--- src/rtl/mac_rr_arbiter.sv ---
// Round-robin arbiter/sequencer sharing one mac_unit between NUM_REQ requesters.
// Define MAC_ARB_TIMEOUT_EN to bound the WAIT state to TIMEOUT cycles and report rsp_err.
module mac_rr_arbiter #(
  parameter int NUM_REQ    = 4,
  parameter int MAC        = 8,
  parameter int DATA_WIDTH = 32,
  parameter int TIMEOUT    = 64
) (
  input  logic                       clk,
  input  logic                       rst,
  input  logic [NUM_REQ-1:0]         req_valid,
  output logic [NUM_REQ-1:0]         req_ready,
  input  logic [NUM_REQ*MAC-1:0]     req_a,
  input  logic [NUM_REQ*MAC-1:0]     req_b,
  input  logic [NUM_REQ-1:0]         req_clear,
  output logic [NUM_REQ-1:0]         rsp_valid,
  input  logic [NUM_REQ-1:0]         rsp_ready,
  output logic [DATA_WIDTH-1:0]      rsp_acc,
  output logic                       rsp_err,
  output logic                       mac_start,
  output logic                       mac_clear,
  output logic [MAC-1:0]             mac_a,
  output logic [MAC-1:0]             mac_b,
  input  logic [DATA_WIDTH-1:0]      mac_acc,
  input  logic                       mac_done,
  output logic                       busy,
  output logic [$clog2(NUM_REQ)-1:0] grant_id
);

  localparam int          IW = $clog2(NUM_REQ);
  localparam int unsigned N  = NUM_REQ;

  if (NUM_REQ < 2 || TIMEOUT < 1) begin : g_param_check
    $error("mac_rr_arbiter: NUM_REQ must be >= 2 and TIMEOUT >= 1");
  end

  typedef enum logic [1:0] {IDLE, ISSUE, WAIT, RESP} state_e;

  state_e                  state_q;
  logic [IW-1:0]           ptr_q;
  logic [IW-1:0]           grant_q;
  logic [MAC-1:0]          op_a_q;
  logic [MAC-1:0]          op_b_q;
  logic                    op_clr_q;
  logic                    start_q;
  logic [DATA_WIDTH-1:0]   res_q;
  logic [NUM_REQ-1:0]      rsp_valid_q;
  logic [IW-1:0]           win;
  logic                    any_valid;
  int unsigned             idx;
`ifdef MAC_ARB_TIMEOUT_EN
  localparam int CW = $clog2(TIMEOUT + 1);
  logic [CW-1:0]           cnt_q;
  logic                    err_q;
`endif

  // Rotating priority search starting at ptr_q, wrapping past NUM_REQ-1.
  always_comb begin
    win       = '0;
    any_valid = 1'b0;
    idx       = 0;
    for (int unsigned i = 0; i < N; i++) begin
      idx = 32'(ptr_q) + i;
      if (idx >= N) idx = idx - N;
      if (!any_valid && req_valid[idx]) begin
        any_valid = 1'b1;
        win       = IW'(idx);
      end
    end
  end

  always_comb begin
    req_ready = '0;
    if (state_q == IDLE && any_valid && !rst) req_ready[win] = 1'b1;
  end

  always_ff @(posedge clk) begin
    if (rst) begin
      state_q     <= IDLE;
      ptr_q       <= '0;
      grant_q     <= '0;
      op_a_q      <= '0;
      op_b_q      <= '0;
      op_clr_q    <= 1'b0;
      start_q     <= 1'b0;
      res_q       <= '0;
      rsp_valid_q <= '0;
`ifdef MAC_ARB_TIMEOUT_EN
      cnt_q       <= '0;
      err_q       <= 1'b0;
`endif
    end else begin
      start_q <= 1'b0;
      case (state_q)
        IDLE: if (any_valid) begin
          grant_q  <= win;
          op_a_q   <= req_a[32'(win)*MAC +: MAC];
          op_b_q   <= req_b[32'(win)*MAC +: MAC];
          op_clr_q <= req_clear[win];
          start_q  <= 1'b1;
          state_q  <= ISSUE;
        end
        ISSUE: begin
`ifdef MAC_ARB_TIMEOUT_EN
          cnt_q   <= '0;
`endif
          state_q <= WAIT;
        end
        WAIT: begin
          if (mac_done) begin
            res_q       <= mac_acc;
            rsp_valid_q <= NUM_REQ'(1) << grant_q;
            state_q     <= RESP;
`ifdef MAC_ARB_TIMEOUT_EN
            err_q       <= 1'b0;
          // Compare against TIMEOUT-1: the counter would reach TIMEOUT on this edge.
          end else if (cnt_q == CW'(TIMEOUT - 1)) begin
            res_q       <= '0;
            err_q       <= 1'b1;
            rsp_valid_q <= NUM_REQ'(1) << grant_q;
            state_q     <= RESP;
          end else begin
            cnt_q       <= cnt_q + 1'b1;
`endif
          end
        end
        RESP: if (rsp_ready[grant_q]) begin
          rsp_valid_q <= '0;
          ptr_q       <= (grant_q == IW'(NUM_REQ - 1)) ? '0 : grant_q + 1'b1;
          state_q     <= IDLE;
        end
        default: state_q <= IDLE;
      endcase
    end
  end

  assign rsp_valid = rsp_valid_q;
  assign rsp_acc   = res_q;
  assign mac_start = start_q;
  assign mac_clear = start_q & op_clr_q;
  assign mac_a     = op_a_q;
  assign mac_b     = op_b_q;
  assign busy      = (state_q != IDLE);
  assign grant_id  = grant_q;
`ifdef MAC_ARB_TIMEOUT_EN
  assign rsp_err   = err_q;
`else
  assign rsp_err   = 1'b0;
`endif

endmodule

--- config.mk ---
export PLATFORM = asap7
export DESIGN_NAME = mac_rr_arbiter
export DESIGN_NICKNAME = d
export VERILOG_FILES = /design/src/rtl/mac_rr_arbiter.sv
export SDC_FILE = /design/constraint.sdc
export NUM_CORES = 1
export LEC_CHECK = 0
export ABC_AREA = 1
export CORE_MARGIN = 1.2
export CORE_UTILIZATION = 55
export CORNER = TC
export DETAILED_ROUTE_END_ITERATION = 16
export DONT_BUFFER_PORTS = 1
export PLACE_DENSITY = 0.76
export SLEW_MARGIN = 20
export SYNTH_ARGS = -nofsm -noshare
export SYNTH_HDL_FRONTEND = slang
export SYNTH_SLANG_ARGS = --single-unit
--- constraint.sdc ---
# times in ps, capacitances in fF
create_clock -name clk -period 350 [get_ports clk]
set_input_delay 52.5 -clock clk [delete_from_list [all_inputs] [get_ports clk]]
set_output_delay 52.5 -clock clk [all_outputs]
set_load 0.5 [all_outputs]
After elaboration in Yosys (flattened, before gate mapping)
Index checks and enable logic that the tools add are counted.
- bits in registers: 60
- latch bits: 0
- RAM bits: 0
- memory bits (read-only): 0
- output and inout port bits: 62
- logic and storage cells: 95
- memories: 0
- add/sub/neg operators: 8
- multiply operators: 0
- div/mod/pow operators: 0
- magnitude comparators: 11
- equality and inequality tests: 7
- shifts and indexed selects: 3
- muxes and demuxes: 36
- bitwise operators: 2
- reductions and logical operators: 19
- operators by type and width (kind ; count):
    < comparator 32 x 3 -> 1 bit (second input constant) ; 4
    2-to-1 mux 32 bit ; 4
    indexed part select 32 x 6 -> 8 bit ; 2
    2-to-1 mux 2 bit ; 8
    binary-select mux 1 bit (select 2 bit) ; 6
    2-to-1 mux 1 bit ; 12
    2-to-1 mux 4 bit ; 3
    subtractor 3 x 3 -> 4 bit (second input constant) ; 3
    greater-or-equal comparator 3 bit (second input constant) ; 3
    case mux 2 bit (4 select lines) ; 1
    case mux 4 bit (2 select lines) ; 1
    adder 2 x 2 -> 3 bit (second input constant) ; 2
    equality test 2 bit (second input constant) ; 3
    logical AND 1 bit ; 6
    < comparator 2 x 3 -> 1 bit (second input constant) ; 2
    != test 2 bit (second input constant) ; 3
    AND reduction 2 bit ; 3
    AND reduction 3 bit ; 2
    zero test 1 bit ; 4
    nonzero test 2 bit ; 2
    left shift 1 x 2 -> 4 bit (first input constant) ; 1
    subtractor 2 x 3 -> 4 bit (second input constant) ; 1
    adder 2 x 1 -> 3 bit (second input constant) ; 1
    greater-or-equal comparator 2 x 3 -> 1 bit (second input constant) ; 1
    other kinds (8) ; 8

Depth between registers and ports, before layout
Gate-level depths: netlist of the first run.
- word-level depth: 19
- mapped depth: 14
- gate-level depth less buffers: 12

Worst setup path before layout of the first run
Ideal clock, no wire load.
- path type: reg-to-output
- from: reg ptr_q[0]
- to: out req_ready[1]
- arrival time: 306.5 ps
- data required time: 297.5 ps
- setup slack: -9.0 ps
- stages on the path, launching flop included: 13
- cell sequence: DFFHQNx1 > BUFx6f > XOR2x2 > INVx2 > NAND2x2 > NAND2x2 > NAND2x2 > INVx2 > OAI21x1 > BUFx6f > BUFx6f > NOR2x1 > AND2x2
- longest elaborated chain between the ends: 19
- RTL lines (item ; RTL line ; RTL):
    start: declaration ; 40 ; logic [IW-1:0] ptr_q;
    start signal: assignment ; 129 ; ptr_q <= (grant_q == IW'(NUM_REQ - 1)) ? '0 : grant_q + 1'b1;
    branches (longest 18 deep; another with subtractor 3 x 3 -> 4 bit) ; -- ;
    2-to-1 mux 4 bit (*) ; 74 ; if (state_q == IDLE && any_valid && !rst) req_ready[win] = 1'b1;
    end: declaration ; 12 ; output logic [NUM_REQ-1:0] req_ready,
Mark *: on every way between the ends. The select of a mux whose other input is x is not followed.

Final worst setup path of the first run
- from: reg ptr_q[0]
- to: out req_ready[3]
The elaborated chain is that of the path after synthesis.

==> impl_metrics.sql, run 1 <==
INSERT INTO impl_metrics (metric_group, metric, value, unit) VALUES
('place', 'gpl.final_weighted_congestion', '0.547', ''),
('sta', 'fmaxAchievable', '2.57', 'GHz'),
('worst_hold_path', 'hold_path_startpoint', 'req_a[26]', ''),
('worst_hold_path', 'hp-class', 'in -> reg', ''),
('power_and_ir_drop', 'cellPowerDensity', '10200', 'nW/um2'),
('logic_synthesis', 'synth_seq_cells', '60', ''),
('route', 'drt_pass1_iterations', '3', ''),
('route', 'route.detailed.drc', '0', ''),
('global_routing', 'grt.total_usage', '10.3', '%'),
('logic_synthesis', 'netlist-cell-type-count', '23', ''),
('clocking', 'cts_root_buf', 'BUFx2', ''),
('place', 'dpl.cell_count', '552', ''),
('power_and_ir_drop', 'seq_power_share', '39.2', '%'),
('final_layout', 'layout-area-overhead-vs-synth', '18.0', '%'),
('status', 'violations', 'negative setup slack', ''),
('global_routing', 'number_of_global_route_vias_before_repair', '4124', ''),
('clocking', 'worst_skew_pair.late_latency', '59', 'ps'),
('floorplan', 'die_width', '12.5', 'um'),
('logic_synthesis', 'yosys.area.top_type_share', '31.4', '%'),
('sta', 'timing.final.hold_violations', '0', ''),
('critical_path', 'critical_path_s_slowest_cell', 'DFFHQNx1', ''),
('sta', 'hold-worst-slack', '7.76', 'ps'),
('power_and_ir_drop', 'switching_fraction', '36.6', '%'),
('final_layout', 'final_layout_size_suffix_gt1_share', '37.1', '%'),
('sta', 'report.final.setup_viol', '21', ''),
('critical_path', 'crit_path_max_fanout', '8', ''),
('status', 'run_status', 'complete, but fails checks', ''),
('critical_path', 'critical_path.most_common_cell', 'NAND2x1', ''),
('clocking', 'inserted_clock_buffers', '9', ''),
('power_and_ir_drop', 'total_power', '667', 'uW'),
('floorplan', 'chipHeight', '12.5', 'um'),
('logic_synthesis', 'synth_cells', '478', ''),
('place', 'placed_wire_length_estimate_after_detailed_placement', '1010', 'um'),
('place', 'count_of_input_and_output_buffers', '0', ''),
('run', 'maxCapViolCount', '0', ''),
('clocking', 'deepest_level_of_the_cts_h_tree', '3', ''),
('critical_path', 'critical_path.max_stage_delay', '56', 'ps'),
('floorplan', 'boundaryPins', '173', ''),
('global_routing', 'grt_max_degree', '37', ''),
('critical_path', 'worst_ep_arrival_time', '337', 'ps'),
('place', 'dpl_worst_slack', '10.3', 'ps'),
('clocking', 'cts.path.max_buffers', '2', ''),
('logic_synthesis', 'yosys_warnings', '1', ''),
('power_and_ir_drop', 'internal_power', '423', 'uW'),
('route', 'detail_route.vias_per_cell', '6.81', ''),
('clocking', 'clkSlewWorstSetupHoldPaths', '28', 'ps'),
('floorplan', 'rows', '36', ''),
('power_and_ir_drop', 'power.share.combinational', '45.8', '%'),
('logic_synthesis', 'largest_cells_by_area_after_synthesis', 'DFFHQNx1 31%, OA21x2 13%, AOI21x1 12%', ''),
('floorplan', 'initial_core_util', '57.3', '%'),
('sta', 'finalWorstSetupSlack', '-39.3', 'ps'),
('power_and_ir_drop', 'max_ir_drop_vdd', '3.87', 'mV'),
('sta', 'finalCriticalPeriod', '389', 'ps'),
('critical_path', 'worstSetupEndpointType', 'output port', ''),
('clocking', 'tritoncts', 'done', ''),
('route', 'routedWlPerCell', '2.10', 'um'),
('final_layout', 'antenna_cells', '0', ''),
('sta', 'finalMaxSlewViolations', '0', ''),
('power_and_ir_drop', 'power_frac_clock', '15.0', '%'),
('power_and_ir_drop', 'leakage', '0.0603', 'uW'),
('sta', 'slew_headroom', '73.3', '%'),
('route', 'drt_iter0_drc', '60', ''),
('critical_path', 'critical_path.startpoint_type', 'flip-flop', ''),
('final_layout', 'nets', '662', ''),
('final_layout', 'layout.cells.non_filler', '624', ''),
('logic_synthesis', 'synth_top_cell_by_area', 'DFFHQNx1', ''),
('power_and_ir_drop', 'total_switching_power', '244', 'uW'),
('sta', 'worst_clock_skew', '4.11', 'ps'),
('sta', 'layout_worst_path_cycle_share', '111', '%'),
('sta', 'grt_setup_unrepaired', 'yes', ''),
('critical_path', 'critPathKind', 'reg -> out', '');
==> power by group through the flow <==
stage / Combinational (uW) / Clock, uW / Sequential (uW)
floorplan: 227 / 0 / 269
global placement: 262 / 0 / 270
detailed placement: 264 / 0 / 271
CTS: 291 / 101 / 261
global route: 321 / 108 / 263
finish: 306 / 99.9 / 261
==> synth_stat cells (all sizes together) <==
cell	n
OAI21	40
XOR2	1
INV	70
AOI21	57
OA21	70
BUF	33
DFFHQN	60
NOR2	41
TIELO	1
AO21	22
OR3	2
AND3	12
AND2	9
NAND3	2
OAI22	1
NAND2	56
OA211	1
==> cell families after synthesis <==
kind of cell | count (synthesis) | share of synthesized area, %
xor gates and xnor gates | 1 | 0.288
other | 1 | 0.0786
DFF | 60 | 31.4
and+or+nand+nor | 122 | 20.3
AOI/OAI and AO/OA | 191 | 37.1
buffers and inverters | 103 | 10.8
==> final timing paths <==
kind,to,slack [ps],cells after the start
worst max register to register,op_clr_q,-9,14
worst min-delay path,mac_a[2],8,4
worst min register to register,mac_a[5],66,2
worst max-delay path,req_ready[3],-39,10
==> routing by layer <==
metal / vias up / routed length (um) / GRT usage (%)
M1: 1681 / - / -
M2: 2164 / 437 / 21.3
M3: 309 / 573 / 18.9
M4: 93 / 205 / 6.00
M5: 0 / 97 / 4.65
M6: 0 / 0 / 0
M7: - / 0 / 0
==> registers in the layout (all words and copies together) (netlist names) <==
signal / flops
op_clr_q: 1
ptr_q: 2
mac_start: 1
rsp_acc: 32
mac_b: 8
rsp_valid: 4
mac_a: 8
state_q: 2
grant_id: 2
==> cells in the final DEF (no fill, tap or decap) <==
cell type	n
OA21x2	70
INVx1	67
DFFHQNx1	60
AOI21x1	57
NAND2x1	51
BUFx2	48
OAI21x1	40
BUFx3	37
NOR2x1	34
AO21x1	22
BUFx6f	17
AND3x1	12
AND2x2	8
NOR2x2	7
NAND2x2	5
BUFx12f	3
INVx3	2
NAND3x2	2
OR3x1	2
BUFx4f	2
XOR2x2	1
OAI22x1	1
INVx2	1
AND2x4	1
OA211x2	1
TIELOx1	1
==> repair_timing <==
item                                   4_1_cts  5_1_grt
hold buffers                                37        0
pin swaps                                   22        8
gates cloned                                 0        3
setup endpoints to repair                    4       21
endpoints found under the hold margin       43        0
gates resized for setup                      8       18
setup buffers                               18        4
==> cell type report <==
class                   instances  area (um2)
clock buffers                  12       0.919
fillers                       488        31.4
inverters                      70        3.13
multi-input cells             314        32.6
flip-flops and latches         60        17.5
well taps                      72        2.10
tie cells                       1      0.0437
repair buffers                 95        9.32
==> critical path, delay by kind of cell, from the launching register on <==
kind	cells	cell delay, ps
AOI/OAI and AO/OA	1	14
DFF	1	56
and+or+nand+nor	6	110
xor gates and xnor gates	1	42
buffers and inverters	2	51
==> metrics by stage <==
| step | setup TNS [ps] | util (%) | cell area, um2 |
|---|---|---|---|
| final | -242 | 67.6 | 65.7 |
| after CTS | -375 | 66.3 | 64.4 |
| after detailed placement | 0 | 60.6 | 58.8 |
| after floorplan | -3.52 | - | 56.0 |
| after global routing | -524 | 67.6 | 65.7 |
| after global placement | 0 | 60.6 | 58.8 |
Note: power is estimated with default switching activity, not from simulation.
==> run 2: changes to the inputs <==
--- a/config.mk
+++ b/config.mk
@@ -7,12 +7,13 @@
 export LEC_CHECK = 0
 export ABC_AREA = 1
 export CORE_MARGIN = 1.2
-export CORE_UTILIZATION = 55
+export CORE_UTILIZATION = 50
 export CORNER = TC
 export DETAILED_ROUTE_END_ITERATION = 16
 export DONT_BUFFER_PORTS = 1
-export PLACE_DENSITY = 0.76
+export PLACE_DENSITY = 0.7
 export SLEW_MARGIN = 20
 export SYNTH_ARGS = -nofsm -noshare
 export SYNTH_HDL_FRONTEND = slang
 export SYNTH_SLANG_ARGS = --single-unit
+export TNS_END_PERCENT = 10
==> run 2 against run 1 <==
Compared with the run above:
- the run still ends with negative setup slack unresolved
- clock power up 70%
- sequential share of layout area up 0.18 points
- final cell count down 0.16%
- count of clock-buffer cells in the layout up 2
- combinational power down 6%
- largest cell class unchanged
- first-iteration DRC count up 15%
- via count up 1.3%
- critical path type unchanged
- sequential power about the same
- critical path depth up 1
- die area up 8.0%
- largest power group unchanged
- global-route usage down 0.67 points
- critical endpoint is now req_ready[1]
- sequential cell count unchanged
==> impl_metrics.sql, run 2 (synthesized netlist as in run 1, its figures left out) <==
INSERT INTO impl_metrics (metric_group, metric, value, unit) VALUES
('critical_path', 'critical_path.max_stage_delay', '58', 'ps'),
('route', 'routedWlPerCell', '2.16', 'um'),
('floorplan', 'boundaryPins', '173', ''),
('route', 'drt_pass1_iterations', '4', ''),
('clocking', 'cts_root_buf', 'BUFx2', ''),
('sta', 'finalCriticalPeriod', '400', 'ps'),
('critical_path', 'critical_path.most_common_cell', 'NAND2x2', ''),
('final_layout', 'layout.cells.non_filler', '623', ''),
('sta', 'slew_headroom', '65.9', '%'),
('power_and_ir_drop', 'total_switching_power', '251', 'uW'),
('clocking', 'clkSlewWorstSetupHoldPaths', '33', 'ps'),
('route', 'detailroute.wirelength.m4', '195', 'um'),
('critical_path', 'r2r_setup_slack', '-18', 'ps'),
('place', 'placed_wire_length_estimate_after_detailed_placement', '991', 'um'),
('clocking', 'clock_sink_count', '60', ''),
('global_routing', 'grt_max_degree', '41', ''),
('worst_hold_path', 'worstHoldPathCells', '4', ''),
('sta', 'grt_setup_unrepaired', 'yes', ''),
('power_and_ir_drop', 'seq_power_share', '36.2', '%'),
('critical_path', 'ff2ff_path_depth', '13', ''),
('final_layout', 'fillers', '566', ''),
('status', 'run_status', 'complete, but fails checks', ''),
('floorplan', 'design.die.area', '168', 'um2'),
('floorplan', 'chipHeight', '12.9', 'um'),
('global_routing', 'grt_overflow_total', '0', ''),
('clocking', 'cts.path.max_buffers', '2', ''),
('final_layout', 'mostFrequentLayoutCell', 'OA21x2', ''),
('route', 'route.m3.wl', '582', 'um'),
('sta', 'worst-slew-pin-transition', '109', 'ps'),
('floorplan', 'rows', '38', ''),
('critical_path', 'worst_ep_arrival_time', '347', 'ps'),
('global_routing', 'grt.total_usage', '9.60', '%'),
('floorplan', 'coreArea', '107', 'um2'),
('final_layout', 'final_layout_size_suffix_gt1_share', '35.8', '%'),
('critical_path', 'worstPathCellList', 'BUFx6f, XOR2x2, INVx3, NAND2x2, NAND2x2, NAND2x2, INVx2, OAI21x1, BUFx3, NOR2x2, AND2x2', ''),
('critical_path', 'critPathKind', 'reg -> out', ''),
('clocking', 'deepest_level_of_the_cts_h_tree', '3', ''),
('route', 'postRouteWirelength', '1340', 'um'),
('final_layout', 'layout_common_cells', '70 x OA21x2, 67 x INVx1, 60 x DFFHQNx1, 57 x AOI21x1, 51 x NAND2x1', ''),
('final_layout', 'antenna_cells', '0', ''),
('status', 'violations', 'negative setup slack', ''),
('clocking', 'inserted_clock_buffers', '9', ''),
('power_and_ir_drop', 'cellPowerDensity', '11000', 'nW/um2'),
('final_layout', 'largest_reg_flops', '32', ''),
('route', 'detail_route.vias_per_cell', '6.91', ''),
('clocking', 'tritoncts', 'done', ''),
('sta', 'worst_clock_skew', '6.11', 'ps'),
('sta', 'finalWorstSetupSlack', '-49.9', 'ps'),
('route', 'wl_m2', '469', 'um'),
('sta', 'layout_worst_path_cycle_share', '114', '%'),
('floorplan', 'die_width', '12.9', 'um'),
('route', 'route.detailed.drc', '0', ''),
('final_layout', 'nets', '654', ''),
('place', 'gpl.final_weighted_congestion', '0.555', ''),
('sta', 'finalSetupTns', '-339', 'ps'),
('critical_path', 'critical_path.n_buffers_inverters', '4', ''),
('global_routing', 'wire_length_of_the_first_global_routing_pass', '2060', 'um'),
('critical_path', 'critical_path.startpoint_type', 'flip-flop', ''),
('place', 'count_of_input_and_output_buffers', '0', ''),
('worst_hold_path', 'hp-class', 'in -> reg', ''),
('critical_path', 'worstSetupEndpointType', 'output port', ''),
('power_and_ir_drop', 'switching_fraction', '34.8', '%'),
('critical_path', 'crit_path_max_fanout', '8', ''),
('place', 'dpl.cell_count', '544', ''),
('sta', 'fmaxAchievable', '2.50', 'GHz'),
('route', 'drt_iter0_drc', '69', ''),
('sta', 'report.final.setup_viol', '17', ''),
('route', 'num_vias', '4304', ''),
('power_and_ir_drop', 'internal_power', '469', 'uW'),
('sta', 'finalMaxSlewViolations', '0', ''),
('power_and_ir_drop', 'power_frac_clock', '23.6', '%'),
('critical_path', 'timing.critical_path.depth', '11', ''),
('sta', 'hold-worst-slack', '5.63', 'ps'),
('power_and_ir_drop', 'max_ir_drop_vdd', '4.06', 'mV'),
('critical_path', 'cp.required', '298', 'ps'),
('route', 'route.antenna.remaining_nets', '0', ''),
('power_and_ir_drop', 'leakage', '0.0592', 'uW'),
('floorplan', 'initial_core_util', '51.8', '%'),
('critical_path', 'critical-path-top-delay-family', 'simple AND/OR/NAND/NOR gates', ''),
('global_routing', 'number_of_global_route_vias_before_repair', '4031', ''),
('clocking', 'worst_skew_pair.late_latency', '62', 'ps'),
('run', 'maxCapViolCount', '0', ''),
('sta', 'timing.final.hold_violations', '0', ''),
('power_and_ir_drop', 'power.share.combinational', '40.1', '%'),
('critical_path', 'critical_path_s_slowest_cell', 'DFFHQNx1', ''),
('final_layout', 'layout-area-overhead-vs-synth', '17.2', '%');
run 2: what timing repair did:
| item | 4_1_cts | 5_1_grt |
|---|---|---|
| endpoints found under the hold margin | 52 | 1 |
| gates resized for setup | 13 | 0 |
| pin swaps | 12 | 13 |
| hold buffers | 36 | 2 |
| gates cloned | 1 | 0 |
| setup buffers | 16 | 9 |
| setup endpoints to repair | 11 | 21 |
run 2: routing by layer:
layer  GRT usage [%]  up-vias
M6                 0        0
M4              5.24      105
M1                 -     1669
M7                 0        -
M5              4.30        2
M2              21.3     2187
M3              16.8      341
run 2: path summary, 6_finish.rpt:
path	startpoint	endpoint
max	ptr_q[0]	req_ready[1]
min	req_b[14]	mac_b[6]
max reg2reg	ptr_q[0]	mac_a[5]
min reg2reg	mac_a[1]	mac_a[1]
run 2: metrics by stage:
stage / instance area, um2 / total power [uW] / setup WS (ps) / util, %
after global routing: 65.2 / 747 / -70.0 / 60.7
after CTS: 64.2 / 714 / -50.8 / 59.7
after floorplan: 56.0 / 496 / -2.44 / -
after global placement: 57.7 / 521 / 5.03 / 53.7
final: 65.2 / 720 / -49.9 / 60.7
after detailed placement: 57.7 / 524 / -1.67 / 53.7
run 2: worst reg2reg max path, stage by stage (launching register included):
cell	delay [ps]
DFFHQNx1	58
BUFx6f	26
XOR2x2	42
OAI21x1	18
NAND2x2	22
NAND2x2	14
BUFx3	21
BUFx3	20
AOI21x1	20
BUFx24	34
OAI21x1	30
AOI21x1	17
NOR2x1	16
AOI21x1	13
run 2: area by class of cell:
type                       count  area [um2]  share of cell area, %
multi-input combinational    314        32.4                   49.7
sequential                    60        17.5                   26.8
timing repair buffer          87        8.02                   12.3
inverter                      70        3.13                   4.81
tap                           76        2.22                   3.40
clock buffer                  14        1.82                   2.80
clock inverter                 1      0.0729                  0.112
tie                            1      0.0437                 0.0671
run 2: power groups by stage:
stage	clock network [uW]	registers, uW	logic [uW]
global route	179	262	305
finish	170	261	289
CTS	173	261	280
floorplan	0	269	227
detailed placement	0	270	253
global placement	0	270	251
==> run 3: changes to the inputs <==
--- a/config.mk
+++ b/config.mk
@@ -11,7 +11,7 @@
 export CORNER = TC
 export DETAILED_ROUTE_END_ITERATION = 16
 export DONT_BUFFER_PORTS = 1
-export PLACE_DENSITY = 0.7
+export PLACE_DENSITY = 0.68
 export SLEW_MARGIN = 20
 export SYNTH_ARGS = -nofsm -noshare
 export SYNTH_HDL_FRONTEND = slang
==> constraint.sdc (replaced) <==
# times in ps, capacitances in fF
create_clock -name clk -period 390 [get_ports clk]
set_input_delay 58.5 -clock clk [delete_from_list [all_inputs] [get_ports clk]]
set_output_delay 58.5 -clock clk [all_outputs]
set_load 0.5 [all_outputs]
==> run 3 against run 2 <==
Compared with the run above:
- the flow still finishes with violations (negative setup slack)
- setup slack better by 23 ps
- hold slack gained 4.5 ps
- non-clock buffer count shrank 6
- routed wire length decreased by 0.15%
- sequential share of layout area increased by 0.20 points
- die area unchanged
- sequential power decreased by 10%
- power down 12%
- critical path depth down 1
- global-route usage is 0.23 points lower
- final cell count shrank 0.96%
- via count fell by 1.5%
- critical path type unchanged
==> impl_metrics.sql, run 3 (synthesized netlist as in run 1, its figures left out) <==
INSERT INTO impl_metrics (metric_group, metric, value, unit) VALUES
('clocking', 'cts_root_buf', 'BUFx2', ''),
('global_routing', 'gr-max-usage-layer', 'M2', ''),
('place', 'placed_wire_length_estimate_after_detailed_placement', '981', 'um'),
('route', 'routedWlPerCell', '2.17', 'um'),
('final_layout', 'antenna_cells', '0', ''),
('route', 'route.detailed.drc', '0', ''),
('sta', 'worst_clock_skew', '5.57', 'ps'),
('final_layout', 'mostFrequentLayoutCell', 'OA21x2', ''),
('worst_hold_path', 'worstHoldPathCells', '4', ''),
('place', 'count_of_input_and_output_buffers', '0', ''),
('critical_path', 'cp.required', '332', 'ps'),
('worst_hold_path', 'holdPathEnd', 'mac_a[0]', ''),
('final_layout', 'fillers', '554', ''),
('sta', 'fmaxAchievable', '2.40', 'GHz'),
('power_and_ir_drop', 'power.share.combinational', '39.1', '%'),
('critical_path', 'ff2ff_path_depth', '13', ''),
('final_layout', 'layout-area-overhead-vs-synth', '16.4', '%'),
('power_and_ir_drop', 'total_switching_power', '223', 'uW'),
('route', 'detail_route.vias_per_cell', '6.87', ''),
('sta', 'grt_setup_unrepaired', 'yes', ''),
('clocking', 'clkSlewWorstSetupHoldPaths', '32', 'ps'),
('sta', 'timing.final.hold_violations', '0', ''),
('place', 'dpl_worst_slack', '10.4', 'ps'),
('final_layout', 'final_layout_size_suffix_gt1_share', '36.0', '%'),
('status', 'violations', 'negative setup slack', ''),
('global_routing', 'grt.total_usage', '9.37', '%'),
('worst_hold_path', 'hp-class', 'in -> reg', ''),
('sta', 'worst-slew-pin-transition', '103', 'ps'),
('route', 'drt_iter0_drc', '48', ''),
('place', 'dpl.cell_count', '539', ''),
('power_and_ir_drop', 'leakage', '0.0589', 'uW'),
('global_routing', 'use_m4', '5.67', '%'),
('power_and_ir_drop', 'seq_power_share', '36.9', '%'),
('critical_path', 'worst_ep_arrival_time', '358', 'ps'),
('critical_path', 'r2r_setup_slack', '10', 'ps'),
('power_and_ir_drop', 'max_ir_drop_vdd', '4.18', 'mV'),
('floorplan', 'design.die.area', '168', 'um2'),
('critical_path', 'start_of_the_worst_register_to_register_path', 'ptr_q[0]', ''),
('clocking', 'tritoncts', 'done', ''),
('power_and_ir_drop', 'cellPowerDensity', '9830', 'nW/um2'),
('route', 'num_vias', '4240', ''),
('global_routing', 'wire_length_of_the_first_global_routing_pass', '2020', 'um'),
('critical_path', 'worstSetupEndpointType', 'output port', ''),
('floorplan', 'boundaryPins', '173', ''),
('floorplan', 'chipHeight', '12.9', 'um'),
('critical_path', 'crit_path_max_fanout', '7', ''),
('critical_path', 'critical_path.max_stage_delay', '83', 'ps'),
('worst_hold_path', 'hold_path_startpoint', 'req_a[8]', ''),
('global_routing', 'grt_overflow_total', '0', ''),
('floorplan', 'coreArea', '107', 'um2'),
('route', 'route.antenna.remaining_nets', '0', ''),
('global_routing', 'globalRoutem3Util', '16.4', '%'),
('clocking', 'clock_sink_count', '60', ''),
('final_layout', 'layout_common_cells', '70 x OA21x2, 67 x INVx1, 59 x DFFHQNx1, 57 x AOI21x1, 49 x NAND2x1', ''),
('route', 'drt_pass1_iterations', '3', ''),
('sta', 'finalMaxSlewViolations', '0', ''),
('sta', 'report.final.setup_viol', '4', ''),
('clocking', 'deepest_level_of_the_cts_h_tree', '3', ''),
('clocking', 'cts.path.max_buffers', '2', ''),
('global_routing', 'grt_max_degree', '40', ''),
('power_and_ir_drop', 'internal_power', '413', 'uW'),
('critical_path', 'critical_path_s_slowest_cell', 'DFFHQNx2', ''),
('final_layout', 'largest_reg_flops', '32', ''),
('global_routing', 'number_of_global_route_vias_before_repair', '4066', ''),
('critical_path', 'critical_path.reg2reg.endpoint', 'mac_a[5]', ''),
('critical_path', 'critPathKind', 'reg -> out', ''),
('place', 'gpl.final_weighted_congestion', '0.553', ''),
('floorplan', 'die_width', '12.9', 'um'),
('sta', 'finalCriticalPeriod', '417', 'ps'),
('final_layout', 'seqCellArea', '17.5', 'um2'),
('floorplan', 'initial_core_util', '51.8', '%'),
('run', 'maxCapViolCount', '0', ''),
('status', 'run_status', 'complete, but fails checks', ''),
('final_layout', 'layout.cells.non_filler', '617', ''),
('route', 'postRouteWirelength', '1340', 'um'),
('critical_path', 'worstPathCellList', 'BUFx6f, BUFx3, OAI21x1, NOR2x1, NOR2x1, AOI21x1, BUFx6f, NAND3x2, NOR2x2, AND2x2', ''),
('clocking', 'inserted_clock_buffers', '9', ''),
('power_and_ir_drop', 'switching_fraction', '35.1', '%'),
('sta', 'slew_headroom', '67.9', '%'),
('sta', 'layout_worst_path_cycle_share', '107', '%'),
('power_and_ir_drop', 'total_power', '637', 'uW'),
('final_layout', 'nets', '648', ''),
('sta', 'finalWorstSetupSlack', '-26.5', 'ps'),
('floorplan', 'rows', '38', ''),
('final_layout', 'multi_input_area', '32.5', 'um2'),
('global_routing', 'global_route.usage.m2', '20.2', '%'),
('critical_path', 'critical_path.startpoint_type', 'flip-flop', ''),
('power_and_ir_drop', 'power_frac_clock', '24.0', '%'),
('clocking', 'worst_skew_pair.late_latency', '62', 'ps');
[run 3: cell types whose count changed in the layout (fill, tap and decap cells not counted), sizes merged]
cell	before	now
BUF	101	95
[run 3: worst max path at each step]
stage                  start      endpoint  slack (ps)  cells after the start
global route        ptr_q[0]  req_ready[1]         -45                     10
floorplan           ptr_q[0]  req_ready[1]          25                     12
finish              ptr_q[0]  req_ready[1]         -27                     10
global placement    ptr_q[0]  req_ready[1]          15                     10
CTS                 ptr_q[0]  req_ready[3]         -30                     10
detailed placement  ptr_q[0]  req_ready[1]          10                     10
[run 3: worst max-delay path, delay by kind of cell (launching register included)]
kind,cells,cell delay (ps)
DFF,1,83
AOI/OAI and AO/OA,2,32
and+or+nand+nor,5,104
buffers and inverters,3,73
[run 3: stage by stage]
step	hold slack [ps]	instance area [um2]	TNS (ps)	utilization, %
floorplan	64.4	55.6	0	-
global placement	58.5	57.1	0	53.1
detailed placement	61.4	57.1	0	53.1
CTS	1.24	62.6	-97.2	58.2
global route	4.23	64.8	-171	60.3
finish	10.1	64.8	-74.0	60.3
[run 3: cell type report]
class	count	area share, %
multi-input combinational	314	50.2
sequential	60	27.0
timing repair buffer	81	11.5
inverter	70	4.84
tap	76	3.42
clock buffer	14	2.81
clock inverter	1	0.113
tie	1	0.0675
[run 3: power groups by stage]
stage | logic, uW | registers [uW] | clock network [uW]
finish | 249 | 235 | 153
global route | 263 | 236 | 161
CTS | 236 | 235 | 155
detailed placement | 220 | 243 | 0
global placement | 218 | 243 | 0
floorplan | 200 | 241 | 0
[run 3: per-layer routing]
layer  wire length (um)  share of wire [%]
M3                  581                 43
M7                    0                  0
M5                   94                7.0
M4                  202                 15
M2                  463                 35
M6                    0                  0
[run 3: repair_timing]
action / 4_1_cts / 5_1_grt
hold endpoints to repair: 37 / 8
pin swaps: 6 / 19
resized for setup: 3 / 11
hold buffers: 36 / 3
setup buffers: 9 / 14
setup endpoints to repair: 4 / 4
gates cloned: 1 / 0
